--- src/rtl/nios_fprint_dct_pkg.sv ---
// Shared definitions for the trace-atom DCT packer.
// Holds the session FSM encoding and the atom / packed-word widths.
package nios_fprint_dct_pkg;

    localparam int ATOM_W    = 2;
    localparam int DCT_BUF_W = 30;
    localparam int DCT_CNT_W = 4;

    // Trace session state: collecting, draining after an end request, done.
    typedef enum logic [1:0] {
        ST_RUN    = 2'd0,
        ST_ENDING = 2'd1,
        ST_ENDED  = 2'd2
    } dct_state_t;

endpackage

--- src/rtl/nios_fprint_cpu_dct_packer.sv ---
// Packs 2-bit CPU trace atoms into 30-bit words (atom k in bits [2k+1:2k]).
// An accumulator collects atoms; a single holding register presents the word.
// Output handshake: dct_valid stays high until out_ready is sampled high, and
// dct_buffer/dct_count do not change while dct_valid=1 and out_ready=0. A new
// word may be loaded in the same cycle the previous one is accepted.
// Optional feature: define NIOS_FPRINT_DCT_DROP_CNT_EN to add drop_count[15:0],
// a saturating count of atoms dropped because both stages were occupied.
module nios_fprint_cpu_dct_packer
    import nios_fprint_dct_pkg::*;
#(
    parameter int MAX_ATOMS = 15
) (
    input  logic                 clk,
    input  logic                 reset,
    input  logic                 atom_valid,
    input  logic [ATOM_W-1:0]    atom_data,
    input  logic                 flush,
    input  logic                 end_req,
    input  logic                 out_ready,
    output logic                 dct_valid,
    output logic [DCT_BUF_W-1:0] dct_buffer,
    output logic [DCT_CNT_W-1:0] dct_count,
    output logic                 test_ending,
    output logic                 test_has_ended
`ifdef NIOS_FPRINT_DCT_DROP_CNT_EN
    ,
    output logic [15:0]          drop_count
`endif
);

    localparam logic [DCT_CNT_W-1:0] CNT_MAX = DCT_CNT_W'(MAX_ATOMS);

    dct_state_t             state, state_n;
    logic [DCT_BUF_W-1:0]   acc_buf, acc_buf_n, merge_buf, word_buf;
    logic [DCT_CNT_W-1:0]   acc_cnt, acc_cnt_n, merge_cnt, word_cnt;
    logic                   flush_pend;
    logic                   out_free, atom_acc, flush_new, flush_req;
    logic                   acc_full, xfer, drop;

    // Holding register can take a new word if empty or being accepted now.
    assign out_free  = !dct_valid || out_ready;
    // Atoms are only taken while running; end_req in the same cycle still
    // sees ST_RUN, so the coincident atom is kept.
    assign atom_acc  = atom_valid && (state == ST_RUN);
    assign flush_new = flush && (state == ST_RUN) && (acc_cnt != '0);
    assign flush_req = flush_pend || flush_new || (state == ST_ENDING);
    assign acc_full  = (acc_cnt == CNT_MAX);

    assign test_ending    = (state == ST_ENDING);
    assign test_has_ended = (state == ST_ENDED);

    // Merge the arriving atom and decide whether a word moves to the output.
    always_comb begin
        merge_buf = acc_buf;
        merge_cnt = acc_cnt;
        word_buf  = acc_buf;
        word_cnt  = acc_cnt;
        acc_buf_n = acc_buf;
        acc_cnt_n = acc_cnt;
        xfer      = 1'b0;
        drop      = 1'b0;
        if (acc_full) begin
            // A full accumulator leaves first; the new atom restarts at slot 0.
            if (out_free) begin
                xfer      = 1'b1;
                acc_buf_n = atom_acc ? DCT_BUF_W'(atom_data) : '0;
                acc_cnt_n = atom_acc ? DCT_CNT_W'(1) : '0;
            end else begin
                drop = atom_acc;
            end
        end else begin
            if (atom_acc) begin
                merge_buf = acc_buf | (DCT_BUF_W'(atom_data) << {acc_cnt, 1'b0});
                merge_cnt = acc_cnt + DCT_CNT_W'(1);
            end
            word_buf = merge_buf;
            word_cnt = merge_cnt;
            if (out_free && ((merge_cnt == CNT_MAX) || (flush_req && merge_cnt != '0))) begin
                xfer      = 1'b1;
                acc_buf_n = '0;
                acc_cnt_n = '0;
            end else begin
                acc_buf_n = merge_buf;
                acc_cnt_n = merge_cnt;
            end
        end
    end

    // Session FSM: end request drains everything, then stays ended.
    always_comb begin
        state_n = state;
        case (state)
            ST_RUN:    if (end_req) state_n = ST_ENDING;
            ST_ENDING: if (acc_cnt == '0 && !dct_valid) state_n = ST_ENDED;
            default:   state_n = ST_ENDED;
        endcase
    end

    // Accumulator, pending flush, FSM and output holding register.
    always_ff @(posedge clk) begin
        if (reset) begin
            state      <= ST_RUN;
            acc_buf    <= '0;
            acc_cnt    <= '0;
            flush_pend <= 1'b0;
            dct_valid  <= 1'b0;
            dct_buffer <= '0;
            dct_count  <= '0;
        end else begin
            state      <= state_n;
            acc_buf    <= acc_buf_n;
            acc_cnt    <= acc_cnt_n;
            flush_pend <= xfer ? 1'b0 : (flush_pend || flush_new);
            if (xfer) begin
                dct_valid  <= 1'b1;
                dct_buffer <= word_buf;
                dct_count  <= word_cnt;
            end else if (out_ready) begin
                dct_valid  <= 1'b0;
            end
        end
    end

`ifdef NIOS_FPRINT_DCT_DROP_CNT_EN
    // Saturating count of atoms lost to a full accumulator behind a stalled output.
    always_ff @(posedge clk) begin
        if (reset) begin
            drop_count <= '0;
        end else if (drop && drop_count != 16'hFFFF) begin
            drop_count <= drop_count + 16'd1;
        end
    end
`endif

endmodule

--- config.mk ---
export PLATFORM = ihp-sg13g2
export DESIGN_NAME = nios_fprint_cpu_dct_packer
export DESIGN_NICKNAME = d
export VERILOG_FILES = /design/src/rtl/nios_fprint_dct_pkg.sv /design/src/rtl/nios_fprint_cpu_dct_packer.sv
export SDC_FILE = /design/constraint.sdc
export NUM_CORES = 1
export LEC_CHECK = 0
export ABC_AREA = 1
export BUFFER_PORTS_ARGS = -buffer_cell sg13g2_buf_2
export CELL_PAD_IN_SITES_DETAIL_PLACEMENT = 2
export CELL_PAD_IN_SITES_GLOBAL_PLACEMENT = 2
export CORE_UTILIZATION = 38
export DETAILED_ROUTE_END_ITERATION = 10
export PLACE_DENSITY_LB_ADDON = 0.1
export SLEW_MARGIN = 30
export SYNTH_ARGS = -nofsm -noshare
export SYNTH_HDL_FRONTEND = slang
export SYNTH_SLANG_ARGS = --single-unit
--- constraint.sdc ---
create_clock -name clk -period 1.7 [get_ports clk]
set_input_delay 0.51 -clock clk [delete_from_list [all_inputs] [get_ports clk]]
set_output_delay 0.51 -clock clk [all_outputs]
set_load 0.05 [all_outputs]
=== Word level (Yosys, flattened, before mapping) ===
Cells that the tools add are included.
W data, S select, Z words.

* Register bits: 72
* Bits in latches: 0
* Bits in writable memories: 0
* Memory bits (read-only): 0
* Bits of input ports: 8
* Output and inout bits: 37
* Logic and storage cells: 56
* Memories kept: 0

* Add/subtract/negate cells: 1
* Multipliers: 0
* Div/mod/pow operators: 0
* Magnitude comparators: 0
* Eq/ne operators: 7
* Shifts and indexed selects: 1
* Multiplexer cells: 21
* Bitwise operators: 1
* Reduce and logical (&&, ||, !) cells: 18

{| class="wikitable"
|+ Operators by type and width
! kind !! count
|-
| $mux W30 || 5
|-
| $or A30 B30 Y30 || 1
|-
| $shl A2 B5 Y30 || 1
|-
| $mux W4 || 6
|-
| $eq A4 B4 Y1 const B || 2
|-
| $reduce_bool A4 Y1 || 2
|-
| $logic_and A1 B1 Y1 || 6
|-
| $mux W1 || 6
|-
| $mux W2 || 3
|-
| $add A4 B1 Y4 const B || 1
|-
| $logic_not A4 Y1 || 1
|-
| $logic_or A1 B1 Y1 || 4
|-
| $ne A2 B2 Y1 const B || 2
|-
| $pmux W2 S2 || 1
|-
| $eq A2 B1 Y1 const B || 1
|-
| $eq A2 B2 Y1 const B || 1
|-
| $logic_not A2 Y1 || 1
|-
| $ne A2 B1 Y1 const B || 1
|-
| $reduce_and A2 Y1 || 1
|-
| $reduce_bool A2 Y1 || 1
|-
| $reduce_or A2 Y1 || 1
|-
| $logic_not A1 Y1 || 1
|}

=== Longest topological paths before layout ===
Gate-level depths: netlist (run 1).

* Depth in word-level cells: 11
* Gate-level depth with buffers: 15
* Gate-level depth less buffers: 13

=== Worst setup path before layout (run 1) ===
No wires, ideal clock.

* Path kind: input-to-reg
* From: input port atom_valid
* To: register dct_buffer[0]
* Arrival: 1.422 ns
* Required time: 1.579 ns
* Setup slack: 0.158 ns
* Stages: 14
* Path buffers: 2
* Path through: inv_1 -> nor3_2 -> nand2b_1 -> a21oi_1 -> nor2_1 -> nand2_1 -> nand2_1 -> nand2_2 -> buf_8 -> nand2_2 -> inv_2 -> buf_8 -> nor2_1 -> nor2_1

* Longest elaborated chain between the ends: 9
* Elaborated cells between the ends (all ways): 12
* Those cells by class: eq/ne: 1; mux: 6; reduce/logical: 5

{| class="wikitable"
|+ RTL lines
! element !! line !! text
|-
| start, declared || nios_fprint_cpu_dct_packer.sv:15 || <nowiki>input logic atom_valid,</nowiki>
|-
| $logic_and A1 B1 Y1 (*) || nios_fprint_cpu_dct_packer.sv:44 || <nowiki>assign atom_acc = atom_valid && (state == ST_RUN);</nowiki>
|-
| $mux W4 || nios_fprint_cpu_dct_packer.sv:72 || <nowiki>if (atom_acc) begin</nowiki>
|-
| $mux W4 || nios_fprint_cpu_dct_packer.sv:62 || <nowiki>if (acc_full) begin</nowiki>
|-
| $reduce_bool A4 Y1 || nios_fprint_cpu_dct_packer.sv:78 || <nowiki>if (out_free && ((merge_cnt == CNT_MAX) || (flush_req && merge_cnt != '0))) begin</nowiki>
|-
| $logic_and A1 B1 Y1 || nios_fprint_cpu_dct_packer.sv:78 ||
|-
| $logic_or A1 B1 Y1 || nios_fprint_cpu_dct_packer.sv:78 ||
|-
| $logic_and A1 B1 Y1 || nios_fprint_cpu_dct_packer.sv:78 ||
|-
| $mux W1 || nios_fprint_cpu_dct_packer.sv:78 ||
|-
| $mux W1 || nios_fprint_cpu_dct_packer.sv:62 ||
|-
| end signal, assigned || nios_fprint_cpu_dct_packer.sv:116 || <nowiki>dct_buffer <= word_buf;</nowiki>
|-
| end, declared || nios_fprint_cpu_dct_packer.sv:21 || <nowiki>output logic [DCT_BUF_W-1:0] dct_buffer,</nowiki>
|}

Mark *: on every way between the ends. The rest lies on a longest branch, timed or not. The select of a mux whose other input is x is not followed.
A chain may end at the register's enable or synchronous reset.

=== Worst setup path in the final report (run 1) ===
* From: register acc_cnt[0]
* To: register dct_buffer[7]

* Longest elaborated chain between the ends: 9
* Elaborated cells between the ends (all ways): 19
* Those cells by class: add/sub: 1; eq/ne: 2; shift: 1; mux: 6; bitwise: 1; reduce/logical: 8

{| class="wikitable"
|+ RTL lines
! element !! line !! text
|-
| start, declared || nios_fprint_cpu_dct_packer.sv:35 || <nowiki>logic [DCT_CNT_W-1:0] acc_cnt, acc_cnt_n, merge_cnt, word_cnt;</nowiki>
|-
| start signal, assigned || nios_fprint_cpu_dct_packer.sv:112 || <nowiki>acc_cnt <= acc_cnt_n;</nowiki>
|-
| $add A4 B1 Y4 / $reduce_bool A4 Y1 (equally long branches) || nios_fprint_cpu_dct_packer.sv:74, nios_fprint_cpu_dct_packer.sv:45 ||
|-
| $mux W4 / $logic_and A1 B1 Y1 (equally long branches) || nios_fprint_cpu_dct_packer.sv:72, nios_fprint_cpu_dct_packer.sv:45 ||
|-
| $mux W4 / $logic_or A1 B1 Y1 (equally long branches) || nios_fprint_cpu_dct_packer.sv:62, nios_fprint_cpu_dct_packer.sv:46 ||
|-
| $reduce_bool A4 Y1 / $logic_or A1 B1 Y1 (equally long branches) || nios_fprint_cpu_dct_packer.sv:78, nios_fprint_cpu_dct_packer.sv:46 ||
|-
| $logic_and A1 B1 Y1 || nios_fprint_cpu_dct_packer.sv:78 ||
|-
| $logic_or A1 B1 Y1 || nios_fprint_cpu_dct_packer.sv:78 ||
|-
| $logic_and A1 B1 Y1 || nios_fprint_cpu_dct_packer.sv:78 ||
|-
| $mux W1 || nios_fprint_cpu_dct_packer.sv:78 ||
|-
| $mux W1 || nios_fprint_cpu_dct_packer.sv:62 ||
|}

Parallel ways exist; a longest one is shown, timed or not. The select of a mux whose other input is x is not followed.

==> impl_metrics.yaml, run 1 <==
global_route:
  grt.overflow.total: 0
  grt_pass1_vias: 3205
  antenna_found_initial: 0
  grt_pass1_wl_microns: 21700
  grt.total_usage_pct: 7.36
  grt_max_degree: 17
clock_network:
  htreeDepth: 4
  clock_latency_ps: 330
  cts-root-buf: "buf_4"
  cts_hold_buf: 0
  clk_path_buf_depth: 2
  cts_buffers: 17
  clkSlewWorstSetupHoldPaths_ps: 30
  cts.repair.resized: 0
  postCtsSetupRepairBufs: 0
  cts.sink_count: 72
  cts_tree: "built"
setup_path:
  arrival_ps: 1730
  crit_required_ps: 1900
  crit_path_start_kind: "flop"
  cp-end-kind: "flop"
  criticalPathCategory: "reg -> reg"
  critPathMaxFanout: 8
placement:
  place_ws_ps: -80.2
  io_buffers: 44
  placed_area_sq_mm: 0.00732
  gp_congestion: 0.485
  placed_cells_incl_taps: 532
  hpwl_microns: 10500
final_layout:
  fillers: 1077
  finalInstanceArea_sq_mm: 0.00776
  antenna_cells: 0
  nets: 559
  multi_input_area_sq_mm: 0.00224
  area_growth_pct: 26.3
  instances_no_fill: 557
  seqCellArea_sq_mm: 0.00353
  drive_gt1_share_pct: 18.0
floorplanning:
  coreArea_sq_mm: 0.0158
  nWellTaps: 0
  die_x_microns: 162
  die-area_sq_mm: 0.0263
  initial_utilization_pct: 38.9
  die_height_microns: 162
  rows: 33
  ioPinCount: 45
timing:
  clock_skew_ps: 3.34
  setup_viol: 0
  holdWs_ps: 304
  min_period_over_period_pct: 90.3
  hold_viol: 0
  fanout_violations: 1
  max_slew_margin_pct: 90.2
  period_minus_slack_ps: 1530
  max_freq_mhz: 652
  final_max_slew_viol_count: 0
  setup_slack_ps: 165
  worst_pin_slew_ps: 247
  rsz0062_at_grt: "no"
route:
  detail-route-antenna-nets: 0
  drt_wl_total_microns: 13500
  wl_per_cell_microns: 24.2
  drt_iter0_drc: 70
  viasPerCell: 5.08
  drc: 0
  first_pass_iters: 4
  vias: 2830
synthesis:
  synth_cells: 390
  yosysSeqAreaShare_pct: 57.4
  synth_top_area_share_pct: 57.4
  synth_cell_types: 20
  ys_ff_latch: 72
  synth_area_sq_mm: 0.00615
  yosysTopAreaCell: "dfrbpq_1"
  avgSynthCellArea_sq_um: 15.8
  synthTopCellsByArea: "dfrbpq_1, nor2_1, a21oi_1"
  ys_warn_count: 1
flow_run:
  cap_viol_max_count: 0
power_and_ir_drop:
  power.density_mw_per_mm2: 657
  vdd_drop_max_uv: 7940
  p_leak_nw: 517
status:
  violations: "fanout limit"
  status: "finished with violations"
min_path:
  hold_path_class: "reg -> reg"
-- path summary, 6_finish.rpt --
check / slack (ps) / start / cells past startpoint / end
min: 300 / acc_buf[27] / 2 / acc_buf[27]
min reg2reg: 300 / acc_buf[27] / 2 / acc_buf[27]
max reg2reg: 170 / acc_cnt[0] / 14 / dct_buffer[7]
max: 170 / acc_cnt[0] / 14 / dct_buffer[7]
-- layer usage --
layer	wire length [microns]	global-route usage, %
Metal2	8140	20.3
Metal3	5140	10.3
Metal4	181	0
Metal5	0	0
-- per-stage QoR --
step / power (W) / util (%) / TNS [ps]
4_1_cts: 0.00516 / 49.1 / 0
5_1_grt: 0.00535 / 49.1 / 0
2_1_floorplan: 0.00352 / - / 0
6_report: 0.00510 / 49.1 / 0
3_3_place_gp: 0.00390 / 46.3 / 0
3_5_place_dp: 0.00394 / 46.3 / -1620
-- final cells by class --
class | instances | share of cell area [%]
Tie cell | 72 | 6.73
Sequential cell | 72 | 45.5
Inverter | 27 | 1.92
Timing Repair Buffer | 89 | 11.4
Clock buffer | 17 | 5.05
Clock inverter | 8 | 0.561
Multi-Input combinational cell | 272 | 28.8
-- power by group --
| part | switching [W] | internal, W |
|---|---|---|
| clock network | 0.000474 | 0.000722 |
| registers | 0.0000810 | 0.00261 |
| logic | 0.000818 | 0.000399 |
| total | 0.00137 | 0.00373 |
-- cell usage after synthesis, drive strengths merged --
cell type	n
dfrbpq	72
o21ai	4
nand3	39
nor3	9
xnor2	2
nor2	121
inv	27
tiehi	1
a21oi	43
nand2b	2
nor2b	1
buf	18
nand2	51
-- critical path, cell delays in order (launching register included) --
cell      delay [ps]
dfrbpq_2         240
nand2_2          110
nor2b_2          110
nand2_2           90
inv_1             60
a21oi_1           50
nor2_1            80
nand2_1           60
nand2_1           50
nand2_2           70
buf_2            140
buf_2            140
nand3_1           60
nand2_1           70
nor2_1            80
-- sequential cells by signal, indices dropped and copies added (netlist names) --
| register | count |
|---|---|
| acc_buf | 30 |
| dct_buffer | 30 |
| flush_pend | 1 |
| dct_count | 4 |
| acc_cnt | 4 |
| dct_valid | 1 |
| state | 2 |
-- logic make-up after synthesis --
| family | count (synthesis) | synth area share, % |
|---|---|---|
| simple gates | 223 | 29.0 |
| other cells | 1 | 0.118 |
| xor+xnor | 2 | 0.472 |
| buf+inv | 45 | 6.05 |
| compound gates | 47 | 6.94 |
| flops | 72 | 57.4 |
-- placed cells by master, fill, tap and decap left out, types with 4 or more instances in the layout --
cell type	count
a21oi_1	43
buf_1	28
buf_2	51
buf_4	5
buf_8	21
dfrbpq_1	70
inv_1	34
nand2_1	45
nand2_2	6
nand3_1	39
nor2_1	110
nor2_2	11
nor3_1	8
o21ai_1	4
tiehi	72
(Power assumes the default switching activity.)
==> run 2: changes to the inputs <==
--- a/config.mk
+++ b/config.mk
@@ -11,7 +11,7 @@
 export CELL_PAD_IN_SITES_GLOBAL_PLACEMENT = 2
 export CORE_UTILIZATION = 38
 export DETAILED_ROUTE_END_ITERATION = 10
-export PLACE_DENSITY_LB_ADDON = 0.1
+export PLACE_DENSITY_LB_ADDON = 0.2
 export SLEW_MARGIN = 30
 export SYNTH_ARGS = -nofsm -noshare
 export SYNTH_HDL_FRONTEND = slang
==> run 2 against run 1 <==
The flow still finishes with violations (fanout limit). Utilization about the same. Wire length down 0.63%. Die area did not move. Worst setup slack improved by 29 ps. Non-clock buffer count increased by 3. Global-route usage decreased by 0.057 points. Sequential power about the same. Total power hardly changed. Clock power about the same. Count of clock-buffer cells in the layout unchanged. Largest cell class unchanged.
==> impl_metrics.yaml, run 2 (synthesis results as in run 1) <==
status:
  status: "finished with violations"
  violations: "fanout limit"
route:
  first_pass_iters: 4
  drt_wl_total_microns: 13400
  vias: 2892
  detail-route-antenna-nets: 0
  drt_iter0_drc: 112
  drc: 0
  viasPerCell: 5.16
  wl_per_cell_microns: 23.9
global_route:
  grt.total_usage_pct: 7.30
  antenna_found_initial: 0
  grt_pass1_wl_microns: 21900
  grt.overflow.total: 0
  grt_pass1_vias: 3294
  grt_max_degree: 17
power_and_ir_drop:
  p_sw_share_pct: 26.8
  switching_power_w: 0.00137
  seq_power_share_pct: 52.7
  combPwrFrac_pct: 23.8
  power.density_mw_per_mm2: 656
  p_leak_nw: 518
  internal_power_w: 0.00373
  clkPwrFrac_pct: 23.5
  vdd_drop_max_uv: 5830
final_layout:
  drive_gt1_share_pct: 17.7
  seqCellArea_sq_mm: 0.00353
  multi_input_area_sq_mm: 0.00224
  antenna_cells: 0
  reg_top3: "acc_buf: 30 flops, dct_buffer: 30 flops"
  fillers: 1077
  instances_no_fill: 560
  layout_common_cells: "nor2_1, tiehi, dfrbpq_1"
  mostFrequentLayoutCell: "nor2_1"
  nets: 562
  area_growth_pct: 26.5
clock_network:
  cts_hold_buf: 0
  clock_latency_ps: 330
  clkSlewWorstSetupHoldPaths_ps: 30
  cts_tree: "built"
  cts-root-buf: "buf_4"
  htreeDepth: 4
  clk_path_buf_depth: 2
  cts.sink_count: 72
  cts_buffers: 17
timing:
  rsz0062_at_grt: "no"
  max_slew_margin_pct: 89.9
  fanout_violations: 1
  period_minus_slack_ps: 1510
  holdWs_ps: 308
  hold_viol: 0
  worst_pin_slew_ps: 253
  fin_tns_setup_ps: 0
  max_freq_mhz: 664
  setup_viol: 0
  min_period_over_period_pct: 88.6
  clock_skew_ps: 5.89
  final_max_slew_viol_count: 0
placement:
  placed_cells_incl_taps: 531
  hpwl_microns: 10400
  gp_congestion: 0.473
  io_buffers: 44
flow_run:
  cap_viol_max_count: 0
setup_path:
  r2r_cells: 14
  r2r_start: "acc_cnt[0]"
  cp-end-kind: "flop"
  critPathMaxFanout: 8
  r2r_slack_ps: 190
  crit_required_ps: 1900
  crit_path_start_kind: "flop"
  arrival_ps: 1710
  criticalPathCategory: "reg -> reg"
  r2r_end: "dct_buffer[22]"
min_path:
  holdPathStages: 2
  hp-start: "acc_buf[2]"
  hold_path_class: "reg -> reg"
  min_to: "acc_buf[2]"
floorplanning:
  die_x_microns: 162
  die-area_sq_mm: 0.0263
  rows: 33
  die_height_microns: 162
  initial_utilization_pct: 38.9
  nWellTaps: 0
  ioPinCount: 45
  coreArea_sq_mm: 0.0158
run 2: cell count changes in the layout (fill, tap and decap cells not counted):
| cell | previous run | this run |
|---|---|---|
| buf_8 | 21 | 23 |
| buf_1 | 28 | 32 |
| buf_16 | 1 | 0 |
| buf_2 | 51 | 50 |
| buf_4 | 5 | 4 |
run 2: how the worst max path moves through the flow:
stage / slack [ps] / to / start
2_1_floorplan: 160 / dct_buffer[0] / atom_valid
3_3_place_gp: 50 / dct_buffer[17] / atom_valid
3_5_place_dp: -70 / acc_cnt[1] / atom_valid
4_1_cts: 70 / acc_cnt[1] / acc_cnt[0]
5_1_grt: 40 / dct_buffer[22] / acc_cnt[0]
6_report: 190 / dct_buffer[22] / acc_cnt[0]
run 2: cell type report:
type | count | area share (%)
Sequential cell | 72 | 45.4
Clock buffer | 17 | 5.04
Clock inverter | 8 | 0.560
Timing Repair Buffer | 92 | 11.5
Inverter | 27 | 1.91
Multi-Input combinational cell | 272 | 28.8
Tie cell | 72 | 6.72
run 2: per-layer routing:
layer	vias up	global-route usage (%)	share of wire (%)	wire length, microns
Metal1	1570	-	-	-
Metal2	1292	19.7	60	7990
Metal3	30	10.5	38	5140
Metal4	0	0.0863	1.8	244
Metal5	-	0	0	0
run 2: worst max-delay path, cell delays in order (launching register included):
cell and delay, ps:
dfrbpq_2 240, nand2_2 90, nor2b_2 110, nand2_2 90
inv_1 50, a21oi_1 50, nor2_1 90, nand2_1 70
nand2_1 60, nand2_2 70, buf_2 140, buf_8 110
nand3_1 40, nand2_1 70, nor2_1 90
run 2: metrics by stage:
| stage | area, sq um | utilization [%] | power (W) | setup slack, ps |
|---|---|---|---|---|
| floorplan | 6660 | - | 0.00352 | 158 |
| global placement | 7300 | 46.2 | 0.00389 | 45.8 |
| detailed placement | 7300 | 46.2 | 0.00393 | -68.4 |
| CTS | 7740 | 49.0 | 0.00515 | 71.2 |
| global route | 7770 | 49.2 | 0.00535 | 36.3 |
| finish | 7770 | 49.2 | 0.00510 | 194 |
run 2: power by group through the flow:
stage                     clock, W  sequential, W  combinational (W)
after floorplan                  0        0.00301           0.000506
after global placement           0        0.00270            0.00119
after global routing       0.00130        0.00271            0.00134
final                      0.00120        0.00269            0.00121
after CTS                  0.00122        0.00269            0.00123
after detailed placement         0        0.00271            0.00122
run 2: timing repair:
action,CTS,global route
setup endpoints to repair,0,59
setup buffers,0,4
resized for setup,0,2
==> run 3: changes to the inputs <==
--- a/config.mk
+++ b/config.mk
@@ -6,11 +6,12 @@
 export NUM_CORES = 1
 export LEC_CHECK = 0
 export ABC_AREA = 1
-export BUFFER_PORTS_ARGS = -buffer_cell sg13g2_buf_2
 export CELL_PAD_IN_SITES_DETAIL_PLACEMENT = 2
 export CELL_PAD_IN_SITES_GLOBAL_PLACEMENT = 2
-export CORE_UTILIZATION = 38
+export CORE_UTILIZATION = 40
 export DETAILED_ROUTE_END_ITERATION = 10
+export DONT_BUFFER_PORTS = 1
+export MAX_ROUTING_LAYER = Metal4
 export PLACE_DENSITY_LB_ADDON = 0.2
 export SLEW_MARGIN = 30
 export SYNTH_ARGS = -nofsm -noshare
==> run 3 against run 2 <==
The run still ends with fanout limit unresolved. Sequential share of layout area is 3.6 points higher. Design area down 7.3%. Via count down 7.1%. Combinational power down 45%. Largest power group unchanged.
==> impl_metrics.yaml, run 3 (synthesis results as in run 1) <==
global_route:
  grt_pass1_vias: 3052
  grt_pass1_wl_microns: 20700
  grt.total_usage_pct: 10.1
  grt_max_degree: 17
  grt.overflow.total: 0
  antenna_found_initial: 0
route:
  drt_iter0_drc: 153
  wl_per_cell_microns: 25.3
  drc: 0
  vias: 2687
  viasPerCell: 5.33
  metal2_length_microns: 7590
  dr_wl_metal4_microns: 102
  drt_wl_total_microns: 12800
  first_pass_iters: 4
  wl_metal3_microns: 5060
  detail-route-antenna-nets: 0
floorplanning:
  nWellTaps: 0
  coreArea_sq_mm: 0.0149
  die-area_sq_mm: 0.0253
  ioPinCount: 45
  die_height_microns: 159
  initial_utilization_pct: 41.2
  die_x_microns: 159
  rows: 32
setup_path:
  r2r_start: "state[0]"
  endpoint: "dct_buffer[12]"
  critPathMaxFanout: 8
  crit_path_start_kind: "flop"
  r2r_cells: 12
  criticalPathCategory: "reg -> reg"
  cp-startpoint: "state[0]"
  r2r_slack_ps: 190
  r2r_end: "dct_buffer[12]"
  cp-end-kind: "flop"
  arrival_ps: 1730
  crit_required_ps: 1920
clock_network:
  htreeDepth: 4
  cts_tree: "built"
  cts_buffers: 17
  cts_hold_buf: 0
  clkSlewWorstSetupHoldPaths_ps: 30
  clock_latency_ps: 330
  cts-root-buf: "buf_4"
  clk_path_buf_depth: 2
  cts.sink_count: 72
  postCtsSetupRepairBufs: 0
timing:
  clock_skew_ps: 3.48
  max_slew_margin_pct: 82.6
  fanout_violations: 1
  worst_pin_slew_ps: 436
  hold_viol: 0
  min_period_over_period_pct: 88.8
  setup_viol: 0
  period_minus_slack_ps: 1510
  max_freq_mhz: 663
  rsz0062_at_grt: "no"
  fin_tns_setup_ps: 0
  final_max_slew_viol_count: 0
power_and_ir_drop:
  internal_power_w: 0.00357
  switching_power_w: 0.00132
  p_leak_nw: 494
  total_power_w: 0.00489
  clkPwrFrac_pct: 24.4
  vdd_drop_max_uv: 9330
  seq_power_share_pct: 61.9
  combPwrFrac_pct: 13.6
  power.density_mw_per_mm2: 679
  p_sw_share_pct: 27.0
final_layout:
  fin_util_pct: 48.3
  nets: 506
  antenna_cells: 0
  instances_no_fill: 504
  mostFrequentLayoutCell: "nor2_1"
  area_growth_pct: 17.2
  layout_common_cells: "nor2_1, tiehi, dfrbpq_1"
  multi_input_area_sq_mm: 0.00224
  fillers: 999
  seqCellArea_sq_mm: 0.00353
  drive_gt1_share_pct: 10.3
  reg_top3: "acc_buf: 30 flops, dct_buffer: 30 flops"
min_path:
  hold_path_class: "in -> reg"
flow_run:
  cap_viol_max_count: 0
placement:
  placed_cells_incl_taps: 479
  hpwl_microns: 9940
  io_buffers: 0
  gp_congestion: 0.567
status:
  violations: "fanout limit"
  status: "finished with violations"
==> run 3: through the flow <==
stage	setup WS, ps	hold slack (ps)	instance area [sq um]
after floorplan	158	270	6660
after global placement	36.7	287	6760
after detailed placement	-17.8	296	6760
after CTS	166	221	7200
after global routing	36.2	203	7200
final	191	228	7200
==> run 3: worst min-delay path by stage <==
stage                           start           to  slack (ps)  cells after the start
after floorplan            flush_pend   flush_pend         270                      2
after global placement     flush_pend   flush_pend         290                      2
after detailed placement  acc_buf[22]  acc_buf[22]         300                      2
after CTS                       reset   acc_cnt[0]         220                      1
after global routing            reset   acc_cnt[0]         200                      1
final                           reset   acc_cnt[0]         230                      1
==> run 3: layer usage <==
| layer | GRT usage (%) | vias up | part of all wire, % |
|---|---|---|---|
| Metal5 | - | - | 0 |
| Metal4 | 0 | 0 | 0.80 |
| Metal1 | - | 1456 | - |
| Metal2 | 19.8 | 1215 | 60 |
| Metal3 | 10.3 | 16 | 40 |
==> run 3: what timing repair did <==
action / CTS / global route
endpoints found under the hold margin: 0 / 0
gates resized for setup: 0 / 1
endpoints found under the setup margin: 0 / 7
==> run 3: power by group through the flow <==
| stage | registers (W) | clock network, W | logic, W |
|---|---|---|---|
| floorplan | 0.00301 | 0 | 0.000506 |
| detailed placement | 0.00307 | 0 | 0.000664 |
| global placement | 0.00306 | 0 | 0.000634 |
| CTS | 0.00304 | 0.00123 | 0.000673 |
| global route | 0.00305 | 0.00130 | 0.000769 |
| finish | 0.00303 | 0.00119 | 0.000665 |
==> run 3: critical path: stages, from the launching register on <==
cell and delay, ps:
dfrbpq_1 210, nor2_2 130, nand3_1 150, xnor2_1 190
nor2_1 80, nand2_1 40, nand2_1 60, nand2_2 50
buf_1 140, buf_2 160, nand3_1 100, nand2_1 50
nor2_1 30
==> run 3: cell type report <==
class / count / share of cell area, %
tie: 72 / 7.26
clock inverter: 8 / 0.605
clock buffer: 17 / 5.44
timing repair buffer: 36 / 4.54
inverter: 27 / 2.07
sequential: 72 / 49.0
multi-input combinational: 272 / 31.1
